**src/rtl/alu_share_if.sv**
```systemverilog
// alu_share_if: request, ALU-side and response signals of the shared-ALU arbiter
interface alu_share_if #(parameter int WIDTH = 32);
  logic             req0_valid, req0_ready, req1_valid, req1_ready;
  logic [1:0]       req0_aluop, req1_aluop;
  logic [3:0]       req0_func, req1_func;
  logic [WIDTH-1:0] req0_a, req0_b, req1_a, req1_b;
  logic             flush;
  logic [3:0]       alu_ctl;
  logic [WIDTH-1:0] alu_a, alu_b, alu_result;
  logic             alu_zero;
  logic             resp_valid, resp_id, resp_zero, resp_err;
  logic [WIDTH-1:0] resp_data;
  modport slave (
    input  req0_valid, req0_aluop, req0_func, req0_a, req0_b,
    input  req1_valid, req1_aluop, req1_func, req1_a, req1_b,
    input  flush, alu_result, alu_zero,
    output req0_ready, req1_ready, alu_ctl, alu_a, alu_b,
    output resp_valid, resp_id, resp_data, resp_zero, resp_err
  );
  modport master (
    output req0_valid, req0_aluop, req0_func, req0_a, req0_b,
    output req1_valid, req1_aluop, req1_func, req1_a, req1_b,
    output flush, alu_result, alu_zero,
    input  req0_ready, req1_ready, alu_ctl, alu_a, alu_b,
    input  resp_valid, resp_id, resp_data, resp_zero, resp_err
  );
endinterface

```
**src/rtl/alu_share_arbiter.sv**
```systemverilog
// alu_share_arbiter: arbitrates two requesters onto one ALU, decodes ALUOp/FuncCode,
// and returns tagged results through a grant -> issue/capture pipeline
module alu_share_arbiter #(
  parameter int WIDTH        = 32,
  parameter int STARVE_LIMIT = 3
) (
  input logic        clk,
  input logic        rst_n,
  alu_share_if.slave bus
);
  logic [3:0]       cnt, dctl, fn;
  logic [1:0]       op;
  logic [WIDTH-1:0] ga, gb;
  logic             override, grant, gid, derr, issue, capture;
  logic             issue_valid, issue_id, issue_err;
  assign override       = bus.req1_valid && (cnt >= 4'(STARVE_LIMIT));
  assign bus.req1_ready = bus.req1_valid && (!bus.req0_valid || override);
  assign bus.req0_ready = bus.req0_valid && !override;
  assign grant          = bus.req0_ready || bus.req1_ready;
  assign gid            = bus.req1_ready;
  // A flushed port-0 grant is consumed by the handshake but never issued
  assign issue          = grant && !(bus.flush && !gid);
  assign capture        = issue_valid && !(bus.flush && !issue_id);
  always_comb begin
    op   = gid ? bus.req1_aluop : bus.req0_aluop;
    fn   = gid ? bus.req1_func  : bus.req0_func;
    ga   = gid ? bus.req1_a     : bus.req0_a;
    gb   = gid ? bus.req1_b     : bus.req0_b;
    derr = op[1] && !(fn inside {4'b0000, 4'b1000, 4'b0111, 4'b0110, 4'b1100});
    dctl = op == 2'b00   ? 4'b0010 :
           op == 2'b01   ? 4'b0110 :
           fn == 4'b1000 ? 4'b0110 :
           fn == 4'b0111 ? 4'b0000 :
           fn == 4'b0110 ? 4'b0001 :
           fn == 4'b1100 ? 4'b0111 : 4'b0010;
  end
  always_ff @(posedge clk or negedge rst_n) begin
    if (!rst_n) cnt <= 4'd0;
    else if (!bus.req1_valid || bus.req1_ready) cnt <= 4'd0;
    else if (cnt != 4'hF) cnt <= cnt + 4'd1;
  end
  always_ff @(posedge clk or negedge rst_n) begin
    if (!rst_n) begin
      bus.alu_ctl <= 4'b0000;
      bus.alu_a   <= '0;
      bus.alu_b   <= '0;
      issue_valid <= 1'b0;
      issue_id    <= 1'b0;
      issue_err   <= 1'b0;
    end else begin
      issue_valid <= issue;
      if (issue) begin
        if (!derr) bus.alu_ctl <= dctl;
        bus.alu_a <= ga;
        bus.alu_b <= gb;
        issue_id  <= gid;
        issue_err <= derr;
      end
    end
  end
  always_ff @(posedge clk or negedge rst_n) begin
    if (!rst_n) begin
      bus.resp_valid <= 1'b0;
      bus.resp_id    <= 1'b0;
      bus.resp_data  <= '0;
      bus.resp_zero  <= 1'b0;
      bus.resp_err   <= 1'b0;
    end else begin
      bus.resp_valid <= capture;
      if (capture) begin
        bus.resp_id   <= issue_id;
        bus.resp_err  <= issue_err;
        bus.resp_data <= issue_err ? '0 : bus.alu_result;
        bus.resp_zero <= !issue_err && bus.alu_zero;
      end
    end
  end
endmodule

```
**src/flat_wrapper.sv**
```systemverilog
// flat-port wrapper written by rule: the top's interface ports become plain ports
module alu_share_arbiter_flat 
#(
  parameter int WIDTH        = 32,
  parameter int STARVE_LIMIT = 3
)
  (clk, rst_n, bus_req0_valid, bus_req0_aluop, bus_req0_func, bus_req0_a, bus_req0_b, bus_req1_valid, bus_req1_aluop, bus_req1_func, bus_req1_a, bus_req1_b, bus_flush, bus_alu_result, bus_alu_zero, bus_req0_ready, bus_req1_ready, bus_alu_ctl, bus_alu_a, bus_alu_b, bus_resp_valid, bus_resp_id, bus_resp_data, bus_resp_zero, bus_resp_err);
  alu_share_if #(.WIDTH(WIDTH)) bus_i ();
  input logic clk;
  input logic rst_n;
  input wire logic [$bits(bus_i.req0_valid)-1:0] bus_req0_valid;
  input wire logic [$bits(bus_i.req0_aluop)-1:0] bus_req0_aluop;
  input wire logic [$bits(bus_i.req0_func)-1:0] bus_req0_func;
  input wire logic [$bits(bus_i.req0_a)-1:0] bus_req0_a;
  input wire logic [$bits(bus_i.req0_b)-1:0] bus_req0_b;
  input wire logic [$bits(bus_i.req1_valid)-1:0] bus_req1_valid;
  input wire logic [$bits(bus_i.req1_aluop)-1:0] bus_req1_aluop;
  input wire logic [$bits(bus_i.req1_func)-1:0] bus_req1_func;
  input wire logic [$bits(bus_i.req1_a)-1:0] bus_req1_a;
  input wire logic [$bits(bus_i.req1_b)-1:0] bus_req1_b;
  input wire logic [$bits(bus_i.flush)-1:0] bus_flush;
  input wire logic [$bits(bus_i.alu_result)-1:0] bus_alu_result;
  input wire logic [$bits(bus_i.alu_zero)-1:0] bus_alu_zero;
  output wire logic [$bits(bus_i.req0_ready)-1:0] bus_req0_ready;
  output wire logic [$bits(bus_i.req1_ready)-1:0] bus_req1_ready;
  output wire logic [$bits(bus_i.alu_ctl)-1:0] bus_alu_ctl;
  output wire logic [$bits(bus_i.alu_a)-1:0] bus_alu_a;
  output wire logic [$bits(bus_i.alu_b)-1:0] bus_alu_b;
  output wire logic [$bits(bus_i.resp_valid)-1:0] bus_resp_valid;
  output wire logic [$bits(bus_i.resp_id)-1:0] bus_resp_id;
  output wire logic [$bits(bus_i.resp_data)-1:0] bus_resp_data;
  output wire logic [$bits(bus_i.resp_zero)-1:0] bus_resp_zero;
  output wire logic [$bits(bus_i.resp_err)-1:0] bus_resp_err;
  assign bus_i.req0_valid = bus_req0_valid;
  assign bus_i.req0_aluop = bus_req0_aluop;
  assign bus_i.req0_func = bus_req0_func;
  assign bus_i.req0_a = bus_req0_a;
  assign bus_i.req0_b = bus_req0_b;
  assign bus_i.req1_valid = bus_req1_valid;
  assign bus_i.req1_aluop = bus_req1_aluop;
  assign bus_i.req1_func = bus_req1_func;
  assign bus_i.req1_a = bus_req1_a;
  assign bus_i.req1_b = bus_req1_b;
  assign bus_i.flush = bus_flush;
  assign bus_i.alu_result = bus_alu_result;
  assign bus_i.alu_zero = bus_alu_zero;
  assign bus_req0_ready = bus_i.req0_ready;
  assign bus_req1_ready = bus_i.req1_ready;
  assign bus_alu_ctl = bus_i.alu_ctl;
  assign bus_alu_a = bus_i.alu_a;
  assign bus_alu_b = bus_i.alu_b;
  assign bus_resp_valid = bus_i.resp_valid;
  assign bus_resp_id = bus_i.resp_id;
  assign bus_resp_data = bus_i.resp_data;
  assign bus_resp_zero = bus_i.resp_zero;
  assign bus_resp_err = bus_i.resp_err;
  alu_share_arbiter #(.WIDTH(WIDTH), .STARVE_LIMIT(STARVE_LIMIT)) u_core (.clk(clk), .rst_n(rst_n), .bus(bus_i));
endmodule
```
**config.mk**
```make
export PLATFORM = asap7
export DESIGN_NAME = alu_share_arbiter_flat
export DESIGN_NICKNAME = d
export VERILOG_FILES = /design/src/rtl/alu_share_if.sv /design/src/rtl/alu_share_arbiter.sv /design/src/flat_wrapper.sv
export SDC_FILE = /design/constraint.sdc
export NUM_CORES = 1
export LEC_CHECK = 0
export ABC_AREA = 1
export BUFFER_PORTS_ARGS = -buffer_cell BUFx4_ASAP7_75t_R
export CAP_MARGIN = 20
export CORE_MARGIN = 1.5
export CORE_UTILIZATION = 54
export CORNER = BC
export CTS_BUF_LIST = BUFx8_ASAP7_75t_R
export CTS_CLUSTER_DIAMETER = 8
export DETAILED_ROUTE_END_ITERATION = 12
export HOLD_SLACK_MARGIN = 12.0
export PLACE_DENSITY = 0.93
export SETUP_SLACK_MARGIN = 20.0
export SLEW_MARGIN = 20
export SYNTH_ARGS = -nofsm -noshare
export SYNTH_HDL_FRONTEND = slang
export SYNTH_SLANG_ARGS = --single-unit
```
**constraint.sdc**
```tcl
# times in ps, capacitances in fF
create_clock -name clk -period 490 [get_ports clk]
set_input_delay 73.5 -clock clk [delete_from_list [all_inputs] [get_ports clk]]
set_output_delay 73.5 -clock clk [all_outputs]
set_load 0.5 [all_outputs]
```
Yosys cells after proc, flatten, opt, wreduce, memory -nomap -nowiden
Cells that the tools add are included.

Add/subtract/negate cells: 1. Multiply operators: 0. Div/mod/pow operators: 0. Magnitude comparators: 1. Eq/ne operators: 6. Shifts and indexed selects: 0. Muxes and demuxes: 13. Bitwise operators: 1. Reduce and logical (&&, ||, !) cells: 26.

Operators with widths (count): 32-bit two-way mux (3); 4-bit two-way mux (8); 1-bit logical AND (9); 1-bit logical NOT (9); 4-bit by 3-bit == test with 1-bit output (second input constant) (2); 4-bit == test (second input constant) (2); 5-bit nonzero test (1); 4-bit by 1-bit adder with 4-bit output (second input constant) (1); 4-bit by 2-bit greater-or-equal comparator with 1-bit output (second input constant) (1); 4-bit logical NOT (1); 4-bit != test (second input constant) (1); 1-bit logical OR (3); 3-bit two-way mux (1); 2-bit by 1-bit == test with 1-bit output (second input constant) (1); 2-bit logical NOT (1); 2-bit two-way mux (1); 2-bit AND reduction (1); 2-bit nonzero test (1); 1-bit NOT (1).

Flip-flop bits (word level): 111. Bits in latches: 0. RAM bits: 0. Bits in read-only memories: 0. Logic and storage cells: 60. Memories kept: 0.

Depth between registers and ports, before layout
Gate-level depths: netlist of run 1.

Depth in word-level cells: 12. Mapped depth: 11. Gate-level depth less buffers: 11.

Worst setup path after synthesis of run 1
No wires, ideal clock.

Kind: input to output. Start point: input port bus_req1_valid. End point: output port bus_req1_ready. Arrival time: 150.3 ps. Required time: 416.5 ps. Setup slack: 266.2 ps. Cell stages on the path: 4. Path buffers: 2. Cells stage by stage: INVx1 -> AOI21x1 -> BUFx2 -> BUFx2.

Word-level cells in the longest chain between the ends: 3.

Ends and longest elaborated chain: start, declared (RTL line flat_wrapper.sv:16) `input wire logic [$bits(bus_i.req1_valid)-1:0] bus_req1_valid;`; 1-bit logical AND (RTL line alu_share_arbiter.sv:16) `assign override = bus.req1_valid && (cnt >= 4'(STARVE_LIMIT));`; 1-bit logical OR (RTL line alu_share_arbiter.sv:17) `assign bus.req1_ready = bus.req1_valid && (!bus.req0_valid || override);`; 1-bit logical AND (*) (RTL line alu_share_arbiter.sv:17); end, declared (RTL line flat_wrapper.sv:25) `output wire logic [$bits(bus_i.req1_ready)-1:0] bus_req1_ready;`.

Every way passes the cells marked *; elsewhere a longest branch is shown, timed or not.

Final worst setup path of run 1
Start point: register u_core.cnt[0]. End point: output port bus_req1_ready.

Word-level cells in the longest chain between the ends: 4.

Ends and longest elaborated chain: start, declared (RTL line alu_share_arbiter.sv:11) `logic [3:0] cnt, dctl, fn;`; start signal, assigned (RTL line alu_share_arbiter.sv:40) `else if (cnt != 4'hF) cnt <= cnt + 4'd1;`; 4-bit by 2-bit greater-or-equal comparator with 1-bit output (RTL line alu_share_arbiter.sv:16); 1-bit logical AND (RTL line alu_share_arbiter.sv:16); 1-bit logical OR (RTL line alu_share_arbiter.sv:17); 1-bit logical AND (RTL line alu_share_arbiter.sv:17).

Every way passes these cells.

==> results of run 1 <==
## cell families after synthesis
group | count (synthesis) | share of synthesized area (%)
other | 2 | 0.112
flip-flops | 108 | 52.6
AO/OA/AOI/OAI | 223 | 29.8
buffers and inverters | 154 | 10.3
AND/OR/NAND/NOR | 59 | 7.25
## cells in the mapped netlist, drive strengths merged
| library cell | instances | area [sq um] |
|---|---|---|
| OR2 | 6 | 0.525 |
| OAI21 | 7 | 0.816 |
| OA211 | 1 | 0.117 |
| AOI21 | 6 | 0.700 |
| DFFASRHQN | 108 | 40.9 |
| BUF | 35 | 2.73 |
| NAND2 | 28 | 2.80 |
| AO22 | 39 | 5.12 |
| NAND3 | 1 | 0.160 |
| TIELO | 1 | 0.0437 |
| AND2 | 17 | 1.49 |
| AO21 | 110 | 9.62 |
| TIEHI | 1 | 0.0437 |
| AND3 | 1 | 0.0875 |
| OA22 | 14 | 2.04 |
| OA21 | 45 | 4.59 |
| AOI22 | 1 | 0.146 |
| NOR2 | 5 | 0.496 |
| OR3 | 1 | 0.0875 |
| INV | 119 | 5.26 |
## power by group
group | internal (mW) | total, mW | switching [mW]
registers | 0.336 | 0.352 | 0.0163
logic | 0.189 | 0.310 | 0.121
clock network | 0.106 | 0.216 | 0.110
total | 0.631 | 0.878 | 0.247
## metal layers
metal	wire length, microns	share of wire (%)	up-vias
M7	0	0	-
M6	0	0	0
M5	197	9.4	0
M4	360	17	168
M3	868	41	601
M2	670	32	3268
M1	-	-	2395
## state kept, by name, summed over array words and instances (netlist names)
register and cells:
u_core.bus.resp_valid 1, u_core.bus.resp_data 32, u_core.bus.resp_err 1, u_core.bus.resp_id 1
u_core.cnt 2, u_core.issue_id 1, u_core.bus.resp_zero 1, u_core.bus.alu_ctl 3
u_core.bus.alu_b 32, u_core.bus.alu_a 32, u_core.issue_valid 1, u_core.issue_err 1
## final cells by class
cell class                      count  area, sq um
Multi-Input combinational cell    282         28.8
Tap cell                           88         2.57
Fill cell                         681         28.6
Tie cell                          109         4.77
Inverter                          119         5.26
Clock inverter                      5        0.335
Clock buffer                       11         1.92
Timing Repair Buffer              286         29.2
Sequential cell                   108         40.9
## cell usage in the layout (no fill, tap or decap), types with 7 or more instances in the layout
cell / count
BUFx4: 282
AO21x1: 110
OAI21x1: 7
OA21x2: 45
TIEHIx1: 108
OA22x2: 14
BUFx8: 11
AO22x1: 39
AND2x2: 17
NAND2x1: 22
INVx1: 117
DFFASRHQNx1: 108
## how the worst max path moves through the flow
stage / depth (start not counted) / slack, ps / endpoint
after floorplan: 4 / 266 / bus_req1_ready
after global placement: 8 / 160 / u_core.bus.alu_ctl[2]
after detailed placement: 8 / 157 / u_core.bus.alu_ctl[2]
after CTS: 5 / 153 / bus_req1_ready
after global routing: 5 / 136 / bus_req1_ready
final: 5 / 142 / bus_req1_ready
## stage by stage
step           instance area [sq um]  total power, mW  instances
6_report                         114            0.878       1008
3_5_place_dp                     112            0.669        992
5_1_grt                          114            0.905       1008
2_1_floorplan                   82.5            0.506        653
4_1_cts                          114            0.880       1008
3_3_place_gp                     112            0.665        992
==> results.ini, run 1 <==
[cts]
cts_setup_buffers=0
clock_sinks=108
clkTransAtPathRegs_ps=14
cts_hold_buf=0
cts_resized=0
cts_tree=done
htree_num_levels=3
cts_buffers=9
clockBufferDepth=2
root_buffer=BUFx8
worstSkewPairLatency_ps=42

[hold_path]
hold_class=flop to flop
hold_depth=1
hp-start=u_core.issue_err
min_to=u_core.issue_err

[floorplan]
io-pin-count=284
fp.dieH_microns=15.0
std_cell_rows=44
initial_utilization_pct=54.6
core_sq_um=142
die-area_sq_um=225
die_w_microns=15.0

[critical_path]
slowest_delay_ps=51
cp_data_arrival_time_ps=274
required_ps=417
path_buf_inv=3
crit_path_cell_trace=INVx2 > NAND2x1 > AOI21x1 > BUFx3 > BUFx4
critical_path_class=flop to output port
critPathLaunch=u_core.cnt[0]
regToRegStartpoint=u_core.cnt[0]
r2r_cells=6
crit_fanout=53
endpoint_kind=output port
critPathTopFamily=buffers and inverters
worstReg2RegEnd=u_core.bus.alu_a[1]
rrSetupSlack_ps=182
crit_slowest_cell=DFFASRHQNx1
startpoint_type=flop

[flow_run]
maxCapViolCount=0

[sta]
tns_ps=0
fmax_mhz=2870
worst_pin_slew_ps=243
setup_viol_count_final=0
rsz0062_at_grt=no
min_period_over_period_pct=71.0
slew_headroom_pct=24.1
fin_ws_ps=142
final_max_slew_viol_count=0
min_period_ps=348
hold_violations=0
holdWs_ps=39.4
skew_ps=2.77

[cells_and_area]
diodes=0
drive_above_1_share_pct=42.8
final_util_pct=79.9
syn2layout_area_growth_pct=46.2
fin_nets=1093

[grt]
grt_pass1_vias=6094
overflow=0
track_usage_pct=11.1
busiest_layer=M2
m4_usage_pct=6.79
grt_max_degree=109
use_m2_pct=23.5
grt_use_m3_pct=18.9
grt_pass1_wl_microns=3190

[drt]
wl_microns=2100
post_drt_wl_per_cell_microns=2.08
drt_first_pass_iters=4
vias_per_cell=6.38
antenna_left=0
detail_route.iter0.violations=182
vias=6432
drc=0

[status]
status=complete, no violations

[place]
dp_hpwl_microns=1670
portBuffers=282
gp_congestion=0.567
dp_slack_ps=157

[synth]
yosysWarnings=1
syn_area_sq_um=77.8
syn_avg_cell_area_sq_um=0.143
ys_ff_latch=108
seq_area_frac_synth_pct=52.6
syn_inst=546
yosysUniqueCellTypes=26

[pwr]
power_leakage_nw=55.1
powerDensity_nw_per_um2=7720
peakVddDrop_mv=2.58

No activity file was read; power rests on OpenSTA's default activity.
==> run 2: changes to the inputs <==
--- a/config.mk
+++ b/config.mk
@@ -9,13 +9,13 @@
 export BUFFER_PORTS_ARGS = -buffer_cell BUFx4_ASAP7_75t_R
 export CAP_MARGIN = 20
 export CORE_MARGIN = 1.5
-export CORE_UTILIZATION = 54
+export CORE_UTILIZATION = 50
 export CORNER = BC
 export CTS_BUF_LIST = BUFx8_ASAP7_75t_R
 export CTS_CLUSTER_DIAMETER = 8
 export DETAILED_ROUTE_END_ITERATION = 12
 export HOLD_SLACK_MARGIN = 12.0
-export PLACE_DENSITY = 0.93
+export PLACE_DENSITY = 0.87
 export SETUP_SLACK_MARGIN = 20.0
 export SLEW_MARGIN = 20
 export SYNTH_ARGS = -nofsm -noshare
==> constraint.sdc (replaced) <==
# times in ps, capacitances in fF
create_clock -name clk -period 350 [get_ports clk]
set_input_delay 52.5 -clock clk [delete_from_list [all_inputs] [get_ports clk]]
set_output_delay 52.5 -clock clk [all_outputs]
set_load 0.5 [all_outputs]
==> run 2 against run 1 <==
First-iteration DRC count fell by 3.3%; sequential cell count is the same; cell area about the same; total power grew 39%; cell count increased by 0.20%; global-route usage fell by 0.27 points; clock-buffer cell count fell by 2.
==> results.ini, run 2 (synthesis gave the netlist of run 1 again) <==
[cts]
clkTransAtPathRegs_ps=16
root_buffer=BUFx8
cts_tree=done
cts_buffers=9
cts_hold_buf=0
worstSkewPairLatency_ps=42
htree_num_levels=3
clock_sinks=108
clockBufferDepth=2
cts_resized=0
cts_setup_buffers=0

[sta]
worst_pin_slew_ps=283
rsz0062_at_grt=no
min_period_ps=298
final_max_slew_viol_count=0
fin_ws_ps=51.9
fmax_mhz=3350
tns_ps=0
setup_viol_count_final=0
slew_headroom_pct=11.6
skew_ps=2.99
hold_violations=0
min_period_over_period_pct=85.2

[floorplan]
initial_utilization_pct=51.6
die_w_microns=15.5
core_sq_um=151
fp.dieH_microns=15.5
std_cell_rows=45
io-pin-count=284
die-area_sq_um=239

[cells_and_area]
diodes=0
fin_area_sq_um=114
final_cell_mix=282 x BUFx4, 117 x INVx1, 110 x AO21x1
drive_above_1_share_pct=42.8
layout_commonest_cell=BUFx4
fin_nets=1093
syn2layout_area_growth_pct=46.4
reg_top3=u_core.bus.alu_a (32), u_core.bus.alu_b (32), u_core.bus.resp_data (32)

[pwr]
p_int_mw=0.862
p_sw_share_pct=29.3
power_leakage_nw=54.9
power_frac_seq_pct=40.5
powerDensity_nw_per_um2=10700
peakVddDrop_mv=3.23
p_switching_mw=0.358
combPwrFrac_pct=35.8
clock_power_share_pct=23.7

[place]
dp_slack_ps=68.8
portBuffers=282
placed_area_sq_um=112
gp_congestion=0.585
dp_hpwl_microns=1740

[drt]
vias=6532
drc=0
antenna_left=0
m3_wirelength_microns=944
vias_per_cell=6.47
wl_m4_microns=370
drt_first_pass_iters=4
wl_m2_microns=672
wl_microns=2160
detail_route.iter0.violations=176
post_drt_wl_per_cell_microns=2.14

[grt]
overflow=0
grt_pass1_vias=6337
track_usage_pct=10.9
grt_pass1_wl_microns=3350
grt_max_degree=109

[flow_run]
maxCapViolCount=0

[status]
status=complete, no violations

[critical_path]
critical_path_class=flop to output port
crit_fanout=63
startpoint_type=flop
cp_data_arrival_time_ps=246
required_ps=298
rrSetupSlack_ps=71
endpoint_kind=output port

[hold_path]
hold_class=input pin to async pin

-- run 2: cell types whose count changed in the layout (fill, tap and decap cells not counted) --
| cell | before | now |
|---|---|---|
| BUFx8 | 11 | 9 |
| CKINVDCx5p33 | 0 | 1 |
| INVx2 | 4 | 6 |
| INVx3 | 2 | 0 |
| INVx5 | 1 | 2 |
-- run 2: metal layers --
layer,part of all wire (%),GRT usage [%]
M7,0,0
M6,0,0
M5,8.1,5.30
M4,17,7.52
M3,44,19.5
M2,31,21.7
-- run 2: through the flow --
stage	hold WS, ps	util, %	total power, mW	instances
final	23.3	75.5	1.22	1010
after global routing	24.3	75.5	1.26	1010
after CTS	25.8	75.5	1.22	1010
after detailed placement	39.5	73.9	0.938	994
after global placement	39.3	73.9	0.931	994
after floorplan	35.6	-	0.708	653
-- run 2: cell type report --
cell class	instances	area, sq um
Clock buffer	9	1.57
Sequential cell	108	40.9
Inverter	119	5.26
Timing Repair Buffer	286	29.2
Fill cell	747	37.0
Tie cell	109	4.77
Clock inverter	7	0.729
Multi-Input combinational cell	282	28.8
Tap cell	90	2.62
-- run 2: worst max-delay path, cell delays in order, from the launching register on --
cell and delay, ps:
DFFASRHQNx1 47, INVx1 14, NAND2x1 11, AOI21x1 29, BUFx6f 29, BUFx4 37
-- run 2: power by group through the flow --
stage          Combinational, mW  Sequential, mW  Clock [mW]
6_report                   0.436           0.494       0.289
5_1_grt                    0.457           0.497       0.304
4_1_cts                    0.438           0.494       0.290
3_5_place_dp               0.435           0.503           0
3_3_place_gp               0.430           0.501           0
2_1_floorplan              0.209           0.499           0
-- run 2: worst paths after layout --
check / startpoint / to / cells after the start
worst max-delay path: u_core.cnt[1] / bus_req1_ready / 5
worst min-delay path: rst_n / u_core.bus.resp_data[26] / 1
worst max register to register: u_core.cnt[0] / u_core.bus.alu_ctl[0] / 7
worst min register to register: u_core.issue_err / u_core.issue_err / 1
max in group asynchronous: rst_n / u_core.cnt[0] / 1
min in group clk: bus_alu_result[23] / u_core.bus.resp_data[23] / 2
==> run 3: changes to the inputs <==
--- a/config.mk
+++ b/config.mk
@@ -9,13 +9,13 @@
 export BUFFER_PORTS_ARGS = -buffer_cell BUFx4_ASAP7_75t_R
 export CAP_MARGIN = 20
 export CORE_MARGIN = 1.5
-export CORE_UTILIZATION = 50
+export CORE_UTILIZATION = 35
 export CORNER = BC
 export CTS_BUF_LIST = BUFx8_ASAP7_75t_R
 export CTS_CLUSTER_DIAMETER = 8
 export DETAILED_ROUTE_END_ITERATION = 12
 export HOLD_SLACK_MARGIN = 12.0
-export PLACE_DENSITY = 0.87
+export PLACE_DENSITY = 0.66
 export SETUP_SLACK_MARGIN = 20.0
 export SLEW_MARGIN = 20
 export SYNTH_ARGS = -nofsm -noshare
==> run 3 against run 2 <==
Die area rose by 34%; hold slack got worse by 7.4 ps; non-clock buffer count rose by 7; routed wire length rose by 3.5%; worst setup slack improved by 31 ps; clock power rose by 7%; sequential share of layout area fell by 0.45 points; cell count rose by 2.4%.
==> results.ini, run 3 (synthesis gave the netlist of run 1 again) <==
[critical_path]
critPathTopFamily=buffers and inverters
cp_data_arrival_time_ps=214
crit_path_cell_trace=INVx2 > NAND2x1 > AOI21x1 > BUFx3 > BUFx4
endpoint_kind=output port
crit_fanout=44
crit_slowest_cell=DFFASRHQNx1
slowest_delay_ps=51
startpoint_type=flop
required_ps=298
critical_path_class=flop to output port
path_buf_inv=3

[cells_and_area]
instances_no_fill=1034
diodes=0
final_cell_mix=282 x BUFx4, 116 x INVx1, 110 x AO21x1
syn2layout_area_growth_pct=48.2
drive_above_1_share_pct=43.3
layout_commonest_cell=BUFx4
fin_nets=1100
reg_top3=u_core.bus.alu_a (32), u_core.bus.alu_b (32), u_core.bus.resp_data (32)

[sta]
tns_ps=0
min_period_over_period_pct=76.3
hold_violations=0
rsz0062_at_grt=no
final_max_slew_viol_count=0
skew_ps=2.84
setup_viol_count_final=0
fmax_mhz=3750
min_period_ps=267
slew_headroom_pct=54.3
worst_pin_slew_ps=146

[cts]
clock_sinks=108
clkTransAtPathRegs_ps=16
worstSkewPairLatency_ps=42
cts_setup_buffers=0
clockBufferDepth=2
cts_buffers=9
cts_resized=0
root_buffer=BUFx8
htree_num_levels=3
cts_tree=done

[place]
dp_hpwl_microns=1750
gp_congestion=0.549
dp_cells=1016
portBuffers=282

[grt]
grt_max_degree=109
track_usage_pct=8.28
grt_pass1_vias=6050
overflow=0
grt_pass1_wl_microns=3360

[floorplan]
std_cell_rows=54
fp.dieH_microns=17.9
core_sq_um=217
die_w_microns=17.9
initial_utilization_pct=35.9
io-pin-count=284
die-area_sq_um=321

[pwr]
power_leakage_nw=56.0
peakVddDrop_mv=3.04
finalPower_mw=1.24
powerDensity_nw_per_um2=10700

[drt]
detail_route.iter0.violations=183
drt_first_pass_iters=3
antenna_left=0
vias_per_cell=6.24
wl_m2_microns=849
wl_microns=2240
vias=6447
wl_m4_microns=334
drc=0
post_drt_wl_per_cell_microns=2.17
m3_wirelength_microns=876

[flow_run]
maxCapViolCount=0

[hold_path]
hold_class=input pin to async pin

[status]
status=complete, no violations

run 3: cell types whose count changed in the layout (fill, tap and decap cells not counted), sizes merged:
cell,delta
CKINVDC,-1
INV,-2
BUF,+9
run 3: worst reg2reg max path, stage by stage (launching register included):
cell	delay [ps]
DFFASRHQNx1	51
INVx2	11
NAND2x1	10
AOI21x1	18
BUFx3	30
NAND2x1	17
NAND2x1	20
NAND2x2	12
NAND2x2	14
INVx2	6
OAI21x1	15
NAND2x1	10
NAND2x1	10
run 3: worst paths after layout:
| check | slack, ps | start | to | cells after the start |
|---|---|---|---|---|
| min | 16 | rst_n | u_core.bus.resp_data[26] | 2 |
| min reg2reg | 40 | u_core.issue_err | u_core.issue_err | 1 |
| max reg2reg | 112 | u_core.cnt[0] | u_core.bus.alu_ctl[1] | 12 |
| max in group asynchronous | 245 | rst_n | u_core.bus.alu_a[1] | 4 |
| min in group clk | 25 | bus_alu_result[24] | u_core.bus.resp_data[24] | 2 |
| max | 83 | u_core.cnt[0] | bus_req1_ready | 5 |
run 3: metrics by stage:
stage	setup WS (ps)	cell area [sq um]	utilization, %	hold WS [ps]
2_1_floorplan	154	82.5	-	35.6
4_1_cts	80.6	115	52.9	24.9
3_3_place_gp	102	112	51.9	39.8
6_report	83.0	115	53.3	15.9
3_5_place_dp	97.4	112	51.9	40.3
5_1_grt	73.9	115	53.3	14.0
run 3: repair_timing:
item                       CTS  global route
setup endpoints to repair    0             0
hold endpoints to repair     0             1
hold buffers                 0             1
run 3: metal layers:
layer	vias up	global-route usage, %	part of all wire [%]
M1	2408	-	-
M2	3391	18.5	38
M5	4	4.16	7.9
M6	0	0	0
M4	162	5.62	15
M3	482	13.3	39
M7	-	0	0
run 3: report_power, final:
group	switching, mW	internal [mW]	total [mW]
Sequential	0.0224	0.469	0.491
Clock	0.159	0.148	0.308
Combinational	0.171	0.267	0.438
run 3: layout make-up:
| type | count | area [sq um] |
|---|---|---|
| fill | 1183 | 101 |
| sequential | 108 | 40.9 |
| timing repair buffer | 293 | 30.2 |
| multi-input combinational | 282 | 28.8 |
| inverter | 119 | 5.26 |
| tie | 109 | 4.77 |
| tap | 108 | 3.15 |
| clock buffer | 11 | 1.92 |
| clock inverter | 4 | 0.306 |
